$ cat config.mk
export PLATFORM = ihp-sg13g2
export DESIGN_NAME = arith_op_sequencer
export DESIGN_NICKNAME = d
export VERILOG_FILES = /design/src/rtl/arith_op_sequencer.sv
export SDC_FILE = /design/constraint.sdc
export NUM_CORES = 1
export LEC_CHECK = 0
export BUFFER_PORTS_ARGS = -buffer_cell sg13g2_buf_2
export CAP_MARGIN = 15
export CELL_PAD_IN_SITES_DETAIL_PLACEMENT = 1
export CELL_PAD_IN_SITES_GLOBAL_PLACEMENT = 1
export CORE_ASPECT_RATIO = 0.75
export CORE_MARGIN = 25
export CORE_UTILIZATION = 38
export CTS_BUF_LIST = sg13g2_buf_16
export CTS_CLUSTER_SIZE = 8
export DETAILED_ROUTE_END_ITERATION = 12
export GPL_ROUTABILITY_DRIVEN = 0
export PLACE_DENSITY = 0.79
export SYNTH_ARGS = -nofsm -noshare
export SYNTH_HDL_FRONTEND = slang
export SYNTH_SLANG_ARGS = --single-unit
$ cat constraint.sdc
create_clock -name clk -period 1.1 [get_ports clk]
set_clock_uncertainty 0.2 [all_clocks]
set_input_delay 0.22 -clock clk [delete_from_list [all_inputs] [get_ports clk]]
set_output_delay 0.22 -clock clk [all_outputs]
set_load 0.02 [all_outputs]
$ cat src/rtl/arith_op_sequencer.sv
// arith_op_sequencer: issue/capture front end for the 4-bit arithmetic unit.
// Registers operands, waits a settle time, samples D/COUT, keeps op statistics.
module arith_op_sequencer #(
    parameter int WIDTH  = 4,
    parameter int SETTLE = 1,
    parameter int CNT_W  = 8
) (
    input  logic             clk,
    input  logic             rst_n,
    input  logic             cmd_valid,
    output logic             cmd_ready,
    input  logic [WIDTH-1:0] cmd_x,
    input  logic [WIDTH-1:0] cmd_y,
    input  logic [1:0]       cmd_s,
    input  logic             cmd_cin,
    input  logic             cmd_a,
    input  logic             cmd_b,
    output logic [WIDTH-1:0] au_x,
    output logic [WIDTH-1:0] au_y,
    output logic [1:0]       au_s,
    output logic             au_cin,
    output logic             au_a,
    output logic             au_b,
    input  logic [WIDTH-1:0] au_d,
    input  logic             au_cout,
    output logic             res_valid,
    input  logic             res_ready,
    output logic [WIDTH-1:0] res_d,
    output logic             res_cout,
    output logic [1:0]       res_s,
    output logic             busy,
    input  logic             stat_clr,
    output logic [CNT_W-1:0] op_count,
    output logic [CNT_W-1:0] carry_count
);

    typedef enum logic [1:0] {
        ST_IDLE,
        ST_SETTLE,
        ST_CAPTURE
    } state_t;

    localparam logic [3:0] CNT_LD = 4'(SETTLE - 1);

    state_t     state;
    state_t     state_n;
    logic [3:0] cnt;
    logic       accept;
    logic       slot_free;
    logic       capture;

    assign cmd_ready = (state == ST_IDLE) && rst_n;
    assign busy      = (state != ST_IDLE);
    assign accept    = (state == ST_IDLE) && cmd_valid;
    assign slot_free = !res_valid || res_ready;
    assign capture   = (state == ST_CAPTURE) && slot_free;

    // State register.
    always_ff @(posedge clk or negedge rst_n) begin
        if (!rst_n) state <= ST_IDLE;
        else        state <= state_n;
    end

    // Next-state: settle countdown, then wait in CAPTURE for a free slot.
    always_comb begin
        state_n = state;
        unique case (state)
            ST_IDLE:    if (cmd_valid) state_n = ST_SETTLE;
            ST_SETTLE:  if (cnt == 4'd0) state_n = ST_CAPTURE;
            ST_CAPTURE: if (slot_free) state_n = ST_IDLE;
            default:    state_n = ST_IDLE;
        endcase
    end

    // Settle counter: loaded on accept, counts down while settling.
    always_ff @(posedge clk or negedge rst_n) begin
        if (!rst_n) begin
            cnt <= 4'd0;
        end else if (accept) begin
            cnt <= CNT_LD;
        end else if (state == ST_SETTLE && cnt != 4'd0) begin
            cnt <= cnt - 4'd1;
        end
    end

    // Operand registers: loaded on accept, held until the next command.
    always_ff @(posedge clk or negedge rst_n) begin
        if (!rst_n) begin
            au_x   <= '0;
            au_y   <= '0;
            au_s   <= 2'd0;
            au_cin <= 1'b0;
            au_a   <= 1'b0;
            au_b   <= 1'b0;
        end else if (accept) begin
            au_x   <= cmd_x;
            au_y   <= cmd_y;
            au_s   <= cmd_s;
            au_cin <= cmd_cin;
            au_a   <= cmd_a;
            au_b   <= cmd_b;
        end
    end

    // Result slot: a capture overrides a coincident pop.
    always_ff @(posedge clk or negedge rst_n) begin
        if (!rst_n) begin
            res_valid <= 1'b0;
            res_d     <= '0;
            res_cout  <= 1'b0;
            res_s     <= 2'd0;
        end else if (capture) begin
            res_valid <= 1'b1;
            res_d     <= au_d;
            res_cout  <= au_cout;
            res_s     <= au_s;
        end else if (res_valid && res_ready) begin
            res_valid <= 1'b0;
        end
    end

    // Statistics: clear wins over a coincident capture.
    always_ff @(posedge clk or negedge rst_n) begin
        if (!rst_n) begin
            op_count    <= '0;
            carry_count <= '0;
        end else if (stat_clr) begin
            op_count    <= '0;
            carry_count <= '0;
        end else if (capture) begin
            op_count    <= op_count + CNT_W'(1);
            carry_count <= carry_count + CNT_W'(au_cout);
        end
    end

endmodule

==> flow_metrics.py, run 1 <==
metrics = {
    "yosys": {
        "ys_types": 27,
        "synth_area_leader_cell": "dfrbpq_1",
        "syn-instance-count": 161,
        "synth_ff_type": "dfrbpq_1",
        "yosys_warnings": 1,
        "seq_area_frac_synth_pct": 59.7,
        "synth-seq-cells": 43,
        "synth.avg_cell_area_um2": 21.9,
        "syn_nets": 184,
        "synth_area_mm2": 0.00353,
        "yosys-top-cells-area": "dfrbpq_1, mux2_1, xnor2_1",
        "synth.most_common_cell": "dfrbpq_1",
        "synth_common_cells": "dfrbpq_1, mux2_1, nor2_1, xnor2_1",
        "synth_top_area_share_pct": 59.7,
    },
    "drt": {
        "wl_per_cell_um": 28.4,
        "first_pass_iters": 4,
        "ant_nets": 0,
        "drcViolationCount": 0,
        "dr.first_iter.drc_count": 66,
        "wirelength_mm": 7.92,
        "vias": 1530,
        "vias_per_cell": 5.48,
    },
    "worst_setup_path": {
        "worstPathArrival_ns": 0.73,
        "crit_path_end_kind": "output pin",
        "crit_type": "reg2out",
        "startpoint_type": "flip-flop",
        "required_ns": 0.68,
        "cp_max_fo": 4,
    },
    "floorplanning": {
        "die_y_um": 133,
        "die_w_um": 161,
        "die_area_mm2": 0.0215,
        "n_tap_cell": 0,
        "boundaryPins": 62,
        "design.core.area_mm2": 0.00876,
        "rows": 21,
        "start_util_pct": 40.3,
    },
    "clock_network": {
        "clock_latency_ns": 0.16,
        "clockRootBuffer": "buf_16",
        "cts_tree": "built",
        "htreeDepth": 3,
        "hold_buffers": 0,
        "cts_buffers": 9,
        "clock_path_buffers": 2,
        "cts_sinks": 43,
        "clk_pin_slew_ns": 0.02,
    },
    "place": {
        "io_buffers": 61,
        "placed_cell_area_mm2": 0.00430,
        "dpl.hpwl_mm": 5.95,
    },
    "grt": {
        "grt_pass1_vias": 1710,
        "grt_overflow": 0,
        "grt_first_pass_wirelength_mm": 11.6,
        "globalRouteTotalUtil_pct": 4.89,
        "antenna_found_initial": 0,
        "grt_max_degree": 9,
    },
    "finish": {
        "n_fill_cell": 538,
        "design_area_mm2": 0.00503,
        "n_antenna_cell": 0,
        "area_growth_pct": 42.3,
        "layout-drive-gt1-share_pct": 42.7,
        "nNetsFinal": 297,
    },
    "sta": {
        "final_max_slew_viol_count": 0,
        "fin_crit_sh_pct": 104,
        "finalSetupViolCount": 7,
        "slew_headroom_pct": 91.9,
        "min_period_ns": 1.15,
        "tightest_slew_ns": 0.202,
        "drv_fanout": 0,
        "hold_violations": 0,
        "rsz0062_at_grt": "true",
        "max_freq_ghz": 0.871,
        "setup_ws_ns": -0.0479,
        "finalSetupTns_ns": -0.161,
    },
    "pwr": {
        "leakage_nw": 247,
        "p_per_area_mw_per_mm2": 1220,
        "peakVddDrop_mv": 11.4,
        "power_mw": 6.12,
    },
    "run_status": {
        "status": "finished with violations",
        "violations": "negative setup slack",
    },
    "min_path": {
        "hold_class": "in2reg",
    },
    "job": {
        "max-cap-violations": 0,
    },
}
path summary, 6_finish.rpt:
kind | from | cells past startpoint | slack, ns | endpoint
worst max-delay path | state[0] | 5 | -0.05 | busy
worst min-delay path | cmd_valid | 2 | 0.03 | cnt[0]
max in group asynchronous | rst_n | 2 | 0.33 | res_valid
min in group asynchronous | rst_n | 2 | 0.27 | cnt[0]
worst min register to register | res_cout | 2 | 0.10 | res_cout
worst max register to register | state[0] | 7 | -0.03 | op_count[3]
registers in the layout, summed over array words and instances (netlist names):
register / cells
au_b: 1
au_s: 2
au_x: 4
au_a: 1
carry_count: 8
res_d: 4
au_y: 4
au_cin: 1
res_cout: 1
cnt: 4
res_s: 2
op_count: 8
state: 2
res_valid: 1
power by group:
group / switching (mW) / total [mW] / internal [mW]
registers: 0.153 / 2.86 / 2.71
clock network: 0.502 / 1.71 / 1.21
logic: 0.761 / 1.56 / 0.796
total: 1.42 / 6.12 / 4.71
per-layer routing:
layer   vias up  GRT usage, %  wire length [um]
Metal1      826             -                 -
Metal2      692          12.8              4800
Metal3       10          7.43              3080
Metal4        2             0                22
Metal5        -             0                 7
cell usage in the layout, fill, tap and decap left out:
master,instances
nand3b_1,1
a21oi_1,1
o21ai_1,5
buf_8,6
nand2b_1,2
nand3_1,5
dfrbpq_2,8
buf_16,9
inv_2,1
dfrbpq_1,35
buf_4,7
nor3_1,2
nor4_1,1
xor2_1,5
nor2_1,18
or4_1,1
nand4_1,5
nor3_2,4
nor2b_1,3
buf_2,68
a21oi_2,2
nand2b_2,1
nand2_2,2
and2_1,3
a22oi_1,1
nand2_1,3
nor2_2,2
xnor2_1,10
mux2_1,21
nor2b_2,2
buf_1,26
inv_1,12
nor4_2,7
worst max-delay path, cell delays in order (launching register included):
cell and delay [ns]:
dfrbpq_2 0.19, buf_8 0.08, nor2_2 0.09, buf_2 0.10
inv_2 0.03, buf_8 0.08
cell families (layout without fill, tap and decap cells):
kind of cell / count (synthesis) / in the layout / share of synthesized area, %
buffers and inverters: 11 / 129 / 2.83
and+or+nand+nor: 62 / 62 / 18.2
AOI/OAI and AO/OA: 9 / 9 / 2.36
muxes: 21 / 21 / 10.8
xor gates and xnor gates: 15 / 15 / 6.17
DFF: 43 / 43 / 59.7
through the flow:
step           hold slack, ns  setup WS [ns]  cells  util [%]
2_1_floorplan          0.0812        -0.0116    161         -
3_3_place_gp           0.0922       -0.00725    246      49.0
3_5_place_dp           0.0936        -0.0408    246      49.0
4_1_cts                0.0333        -0.0327    271      55.1
5_1_grt                0.0383         -0.111    279      57.3
6_report               0.0316        -0.0479    279      57.3
what timing repair did:
item / in CTS / in global routing
endpoints found under the setup margin: 3 / 41
gates resized for setup: 2 / 21
setup buffers: 9 / 11
pin swaps: 2 / 13
cell type report:
type	count	area [um2]	share of cell area, %
multi-input combinational	107	1380	27.4
sequential	43	2120	42.2
timing repair buffer	107	1050	20.9
clock buffer	9	408	8.12
inverter	6	34.5	0.686
clock inverter	7	38.1	0.758
Note: power is estimated with default switching activity, not from simulation.
==> inputs of run 2 (changes only) <==
--- a/config.mk
+++ b/config.mk
@@ -10,12 +10,13 @@
 export CELL_PAD_IN_SITES_DETAIL_PLACEMENT = 1
 export CELL_PAD_IN_SITES_GLOBAL_PLACEMENT = 1
 export CORE_ASPECT_RATIO = 0.75
-export CORE_MARGIN = 25
+export CORE_MARGIN = 20
 export CORE_UTILIZATION = 38
 export CTS_BUF_LIST = sg13g2_buf_16
 export CTS_CLUSTER_SIZE = 8
 export DETAILED_ROUTE_END_ITERATION = 12
 export GPL_ROUTABILITY_DRIVEN = 0
+export MAX_ROUTING_LAYER = Metal4
 export PLACE_DENSITY = 0.79
 export SYNTH_ARGS = -nofsm -noshare
 export SYNTH_HDL_FRONTEND = slang
==> flow_metrics.py, run 2 (synthesis results as in run 1) <==
metrics = {
    "floorplanning": {
        "start_util_pct": 40.1,
        "die_y_um": 123,
        "rows": 21,
        "die_w_um": 151,
        "design.core.area_mm2": 0.00880,
        "die_area_mm2": 0.0187,
        "n_tap_cell": 0,
        "boundaryPins": 62,
    },
    "finish": {
        "layout.cells.most_common": "buf_2",
        "design_area_mm2": 0.00510,
        "area_growth_pct": 44.5,
        "n_antenna_cell": 0,
        "n_fill_cell": 555,
        "seq_area_mm2": 0.00212,
        "multi_input_area_mm2": 0.00137,
        "fin_cells": 288,
        "layout-drive-gt1-share_pct": 41.0,
        "nNetsFinal": 306,
        "final_cell_mix": "buf_2, dfrbpq_1, buf_1, mux2_1, nor2_1",
        "reg.largest.list": "carry_count: 8 flops, op_count: 8 flops",
    },
    "place": {
        "placed_cell_area_mm2": 0.00437,
        "post-place-ws_ns": -0.0784,
        "io_buffers": 61,
        "placed_cells": 251,
        "dpl.hpwl_mm": 5.83,
    },
    "pwr": {
        "p_per_area_mw_per_mm2": 1200,
        "leakage_nw": 241,
        "power_frac_comb_pct": 25.5,
        "pwr-share-clk_pct": 27.9,
        "p_sw_share_pct": 23.2,
        "p_int_mw": 4.71,
        "peakVddDrop_mv": 7.76,
        "p_seq_share_pct": 46.6,
        "power_mw": 6.13,
        "p_sw_mw": 1.42,
    },
    "drt": {
        "drcViolationCount": 0,
        "vias_per_cell": 5.58,
        "dr.first_iter.drc_count": 46,
        "wirelength_mm": 8.45,
        "ant_nets": 0,
        "wl_per_cell_um": 29.3,
        "first_pass_iters": 3,
        "vias": 1608,
    },
    "grt": {
        "globalRouteTotalUtil_pct": 7.83,
        "use_metal4_pct": 0,
        "grt_overflow": 0,
        "antenna_found_initial": 0,
        "grt_pass1_vias": 1693,
        "grt_max_degree": 9,
        "grt_first_pass_wirelength_mm": 11.8,
        "use_metal2_pct": 14.7,
        "metal3_usage_pct": 8.60,
        "top_usage_layer": "Metal2",
    },
    "run_status": {
        "violations": "negative setup slack",
        "status": "finished with violations",
    },
    "clock_network": {
        "clockRootBuffer": "buf_16",
        "cts_sinks": 43,
        "clock_path_buffers": 2,
        "cts_tree": "built",
        "cts_buffers": 9,
        "clk_pin_slew_ns": 0.02,
        "htreeDepth": 3,
        "clock_latency_ns": 0.16,
    },
    "min_path": {
        "min_to": "cnt[1]",
        "hold_depth": 2,
        "min_from": "cmd_valid",
        "hold_class": "in2reg",
    },
    "worst_setup_path": {
        "startpoint_type": "flip-flop",
        "worstPathArrival_ns": 0.74,
        "reg2regPathDepth": 5,
        "timing.rr.end": "carry_count[6]",
        "required_ns": 0.68,
        "crit_path_end_kind": "output pin",
        "r2r-start": "state[0]",
        "crit_type": "reg2out",
        "cp_max_fo": 3,
        "r2r_slack_ns": -0.05,
        "critPathLaunch": "state[0]",
    },
    "sta": {
        "slew_headroom_pct": 90.7,
        "fin_crit_sh_pct": 105,
        "setup_ws_ns": -0.0579,
        "finalSetupViolCount": 24,
        "final_max_slew_viol_count": 0,
        "rsz0062_at_grt": "true",
        "holdWs_ns": 0.0406,
        "min_period_ns": 1.16,
        "tightest_slew_ns": 0.233,
        "drv_fanout": 0,
        "hold_violations": 0,
        "max_freq_ghz": 0.864,
    },
    "job": {
        "max-cap-violations": 0,
    },
}
-- run 2: area by class of cell --
| cell class | count | share of cell area (%) |
|---|---|---|
| Clock buffer | 9 | 8.00 |
| Clock inverter | 7 | 0.747 |
| Timing Repair Buffer | 116 | 22.2 |
| Sequential cell | 43 | 41.6 |
| Inverter | 6 | 0.640 |
| Multi-Input combinational cell | 107 | 26.8 |
-- run 2: layer usage --
layer,vias up,wire [um]
Metal5,-,0
Metal4,0,9
Metal3,5,3400
Metal2,764,5040
Metal1,839,-
-- run 2: how the worst max path moves through the flow --
| stage | end |
|---|---|
| global placement | op_count[3] |
| global route | cmd_ready |
| CTS | cmd_ready |
| finish | cmd_ready |
| floorplan | carry_count[7] |
| detailed placement | op_count[2] |
-- run 2: through the flow --
stage                     util, %  TNS (ns)
final                        58.0    -0.470
after global routing         58.0     -1.81
after CTS                    55.6   -0.0895
after detailed placement     49.7     -1.11
after floorplan                 -   -0.0116
after global placement       49.7    -0.582
-- run 2: power by group through the flow --
stage | sequential [mW] | combinational [mW] | clock (mW)
5_1_grt | 2.90 | 1.68 | 1.78
2_1_floorplan | 3.08 | 0.517 | 0
4_1_cts | 2.86 | 1.44 | 1.73
3_5_place_dp | 2.86 | 1.35 | 0
6_report | 2.86 | 1.56 | 1.71
3_3_place_gp | 2.86 | 1.32 | 0
-- run 2: timing repair --
action / CTS / global route
hold buffers: 0 / 0
endpoints found under the setup margin: 12 / 32
pin swaps: 3 / 23
setup buffers: 5 / 17
gates resized for setup: 5 / 13
-- run 2: critical path: stages (launching register included) --
cell,delay (ns)
dfrbpq_2,0.19
buf_8,0.08
nor2_2,0.08
and2_1,0.13
buf_8,0.09
==> inputs of run 3 (changes only) <==
--- a/config.mk
+++ b/config.mk
@@ -7,17 +7,15 @@
 export LEC_CHECK = 0
 export BUFFER_PORTS_ARGS = -buffer_cell sg13g2_buf_2
 export CAP_MARGIN = 15
-export CELL_PAD_IN_SITES_DETAIL_PLACEMENT = 1
-export CELL_PAD_IN_SITES_GLOBAL_PLACEMENT = 1
 export CORE_ASPECT_RATIO = 0.75
 export CORE_MARGIN = 20
-export CORE_UTILIZATION = 38
+export CORE_UTILIZATION = 45
 export CTS_BUF_LIST = sg13g2_buf_16
 export CTS_CLUSTER_SIZE = 8
 export DETAILED_ROUTE_END_ITERATION = 12
 export GPL_ROUTABILITY_DRIVEN = 0
 export MAX_ROUTING_LAYER = Metal4
-export PLACE_DENSITY = 0.79
+export PLACE_DENSITY = 0.77
 export SYNTH_ARGS = -nofsm -noshare
 export SYNTH_HDL_FRONTEND = slang
 export SYNTH_SLANG_ARGS = --single-unit
==> flow_metrics.py, run 3 (synthesis results as in run 1) <==
metrics = {
    "finish": {
        "layout.cells.most_common": "buf_2",
        "final_cell_mix": "buf_2, dfrbpq_1, buf_1, mux2_1, nor2_1",
        "area_growth_pct": 45.3,
        "fin_cells": 282,
        "n_antenna_cell": 0,
        "layout-drive-gt1-share_pct": 41.5,
        "reg.largest.list": "carry_count: 8 flops, op_count: 8 flops",
        "nNetsFinal": 300,
    },
    "floorplanning": {
        "boundaryPins": 62,
        "die_y_um": 117,
        "die_w_um": 142,
        "design.core.area_mm2": 0.00731,
        "rows": 19,
        "die_area_mm2": 0.0166,
        "n_tap_cell": 0,
        "start_util_pct": 48.3,
    },
    "pwr": {
        "leakage_nw": 185,
        "peakVddDrop_mv": 6.87,
        "p_per_area_mw_per_mm2": 1200,
    },
    "place": {
        "io_buffers": 61,
        "dpl.hpwl_mm": 5.57,
        "placed_cells": 253,
        "post-place-ws_ns": -0.0815,
    },
    "worst_setup_path": {
        "required_ns": 0.92,
        "slowest_stage": "or4_1",
        "crit_buf_inv": 3,
        "crit_type": "reg2reg",
        "startpoint_type": "flip-flop",
        "cp_max_fo": 4,
        "critPathMostFrequentCell": "buf_8",
        "crit_family": "simple AND/OR/NAND/NOR gates",
        "critical-path-max-stage-delay_ns": 0.20,
        "worstPathArrival_ns": 1.01,
        "crit_path_end_kind": "flip-flop",
        "path_cells": "buf_8 > buf_8 > nand2b_1 > buf_2 > or4_1 > a22oi_1",
    },
    "min_path": {
        "hold_class": "in2reg",
    },
    "drt": {
        "vias": 1567,
        "vias_per_cell": 5.56,
        "dr.first_iter.drc_count": 68,
        "first_pass_iters": 4,
        "drcViolationCount": 0,
        "wl_per_cell_um": 26.8,
        "wirelength_mm": 7.55,
        "ant_nets": 0,
    },
    "grt": {
        "globalRouteTotalUtil_pct": 8.56,
        "grt_max_degree": 9,
        "grt_overflow": 0,
        "grt_pass1_vias": 1634,
        "antenna_found_initial": 0,
        "grt_first_pass_wirelength_mm": 11.1,
    },
    "sta": {
        "drv_fanout": 0,
        "fin_crit_sh_pct": 108,
        "min_period_ns": 1.19,
        "hold_violations": 0,
        "max_freq_ghz": 0.842,
        "setup_ws_ns": -0.0877,
        "final_max_slew_viol_count": 0,
        "finalSetupViolCount": 23,
        "tightest_slew_ns": 0.241,
        "slew_headroom_pct": 90.4,
        "holdWs_ns": 0.0168,
        "rsz0062_at_grt": "true",
    },
    "clock_network": {
        "clk_pin_slew_ns": 0.02,
        "cts_buffers": 9,
        "clock_latency_ns": 0.16,
        "clockRootBuffer": "buf_16",
        "hold_buffers": 0,
        "cts_sinks": 43,
        "clock_path_buffers": 2,
        "cts_tree": "built",
        "htreeDepth": 3,
    },
    "run_status": {
        "status": "finished with violations",
        "violations": "negative setup slack",
    },
    "job": {
        "max-cap-violations": 0,
    },
}
-- run 3: layout make-up --
class | instances | area, um2
inverters | 6 | 34.5
clock buffers | 9 | 408
clock inverters | 7 | 38.1
repair buffers | 110 | 1170
multi-input cells | 107 | 1360
flip-flops and latches | 43 | 2120
fillers | 312 | 2180
-- run 3: repair_timing --
item                                    4_1_cts  5_1_grt
resized for setup                            13       10
setup buffers                                 6        7
endpoints found under the setup margin        4       37
pin swaps                                     3        9
-- run 3: path summary, 6_finish.rpt --
kind / startpoint / to / slack [ns] / depth (start not counted)
setup reg to reg: state[1] / cnt[1] / -0.09 / 6
hold reg to reg: res_cout / res_cout / 0.09 / 2
setup / recovery: state[1] / cnt[1] / -0.09 / 6
min in group asynchronous: rst_n / carry_count[2] / 0.15 / 2
max in group asynchronous: rst_n / op_count[2] / 0.14 / 5
hold / removal: stat_clr / carry_count[0] / 0.02 / 2
-- run 3: through the flow --
stage	power (mW)	TNS, ns	area [um2]	utilization [%]
finish	6.17	-0.456	5130	70.2
global route	6.39	-1.80	5130	70.2
CTS	6.06	-0.0632	5000	68.3
detailed placement	4.20	-0.791	4410	60.3
global placement	4.17	-0.345	4400	60.2
floorplan	3.60	-0.0116	3550	-
-- run 3: power breakdown --
group / total [mW] / switching (mW) / internal (mW)
clock: 1.70 / 0.492 / 1.21
combinational: 1.62 / 0.765 / 0.856
sequential: 2.85 / 0.145 / 2.71
-- run 3: layer usage --
layer   track usage [%]  part of all wire, %  wire length [um]
Metal2             16.7                   60              4550
Metal5                -                    0                 0
Metal3             8.86                   38              2910
Metal4           0.0551                  1.2                93
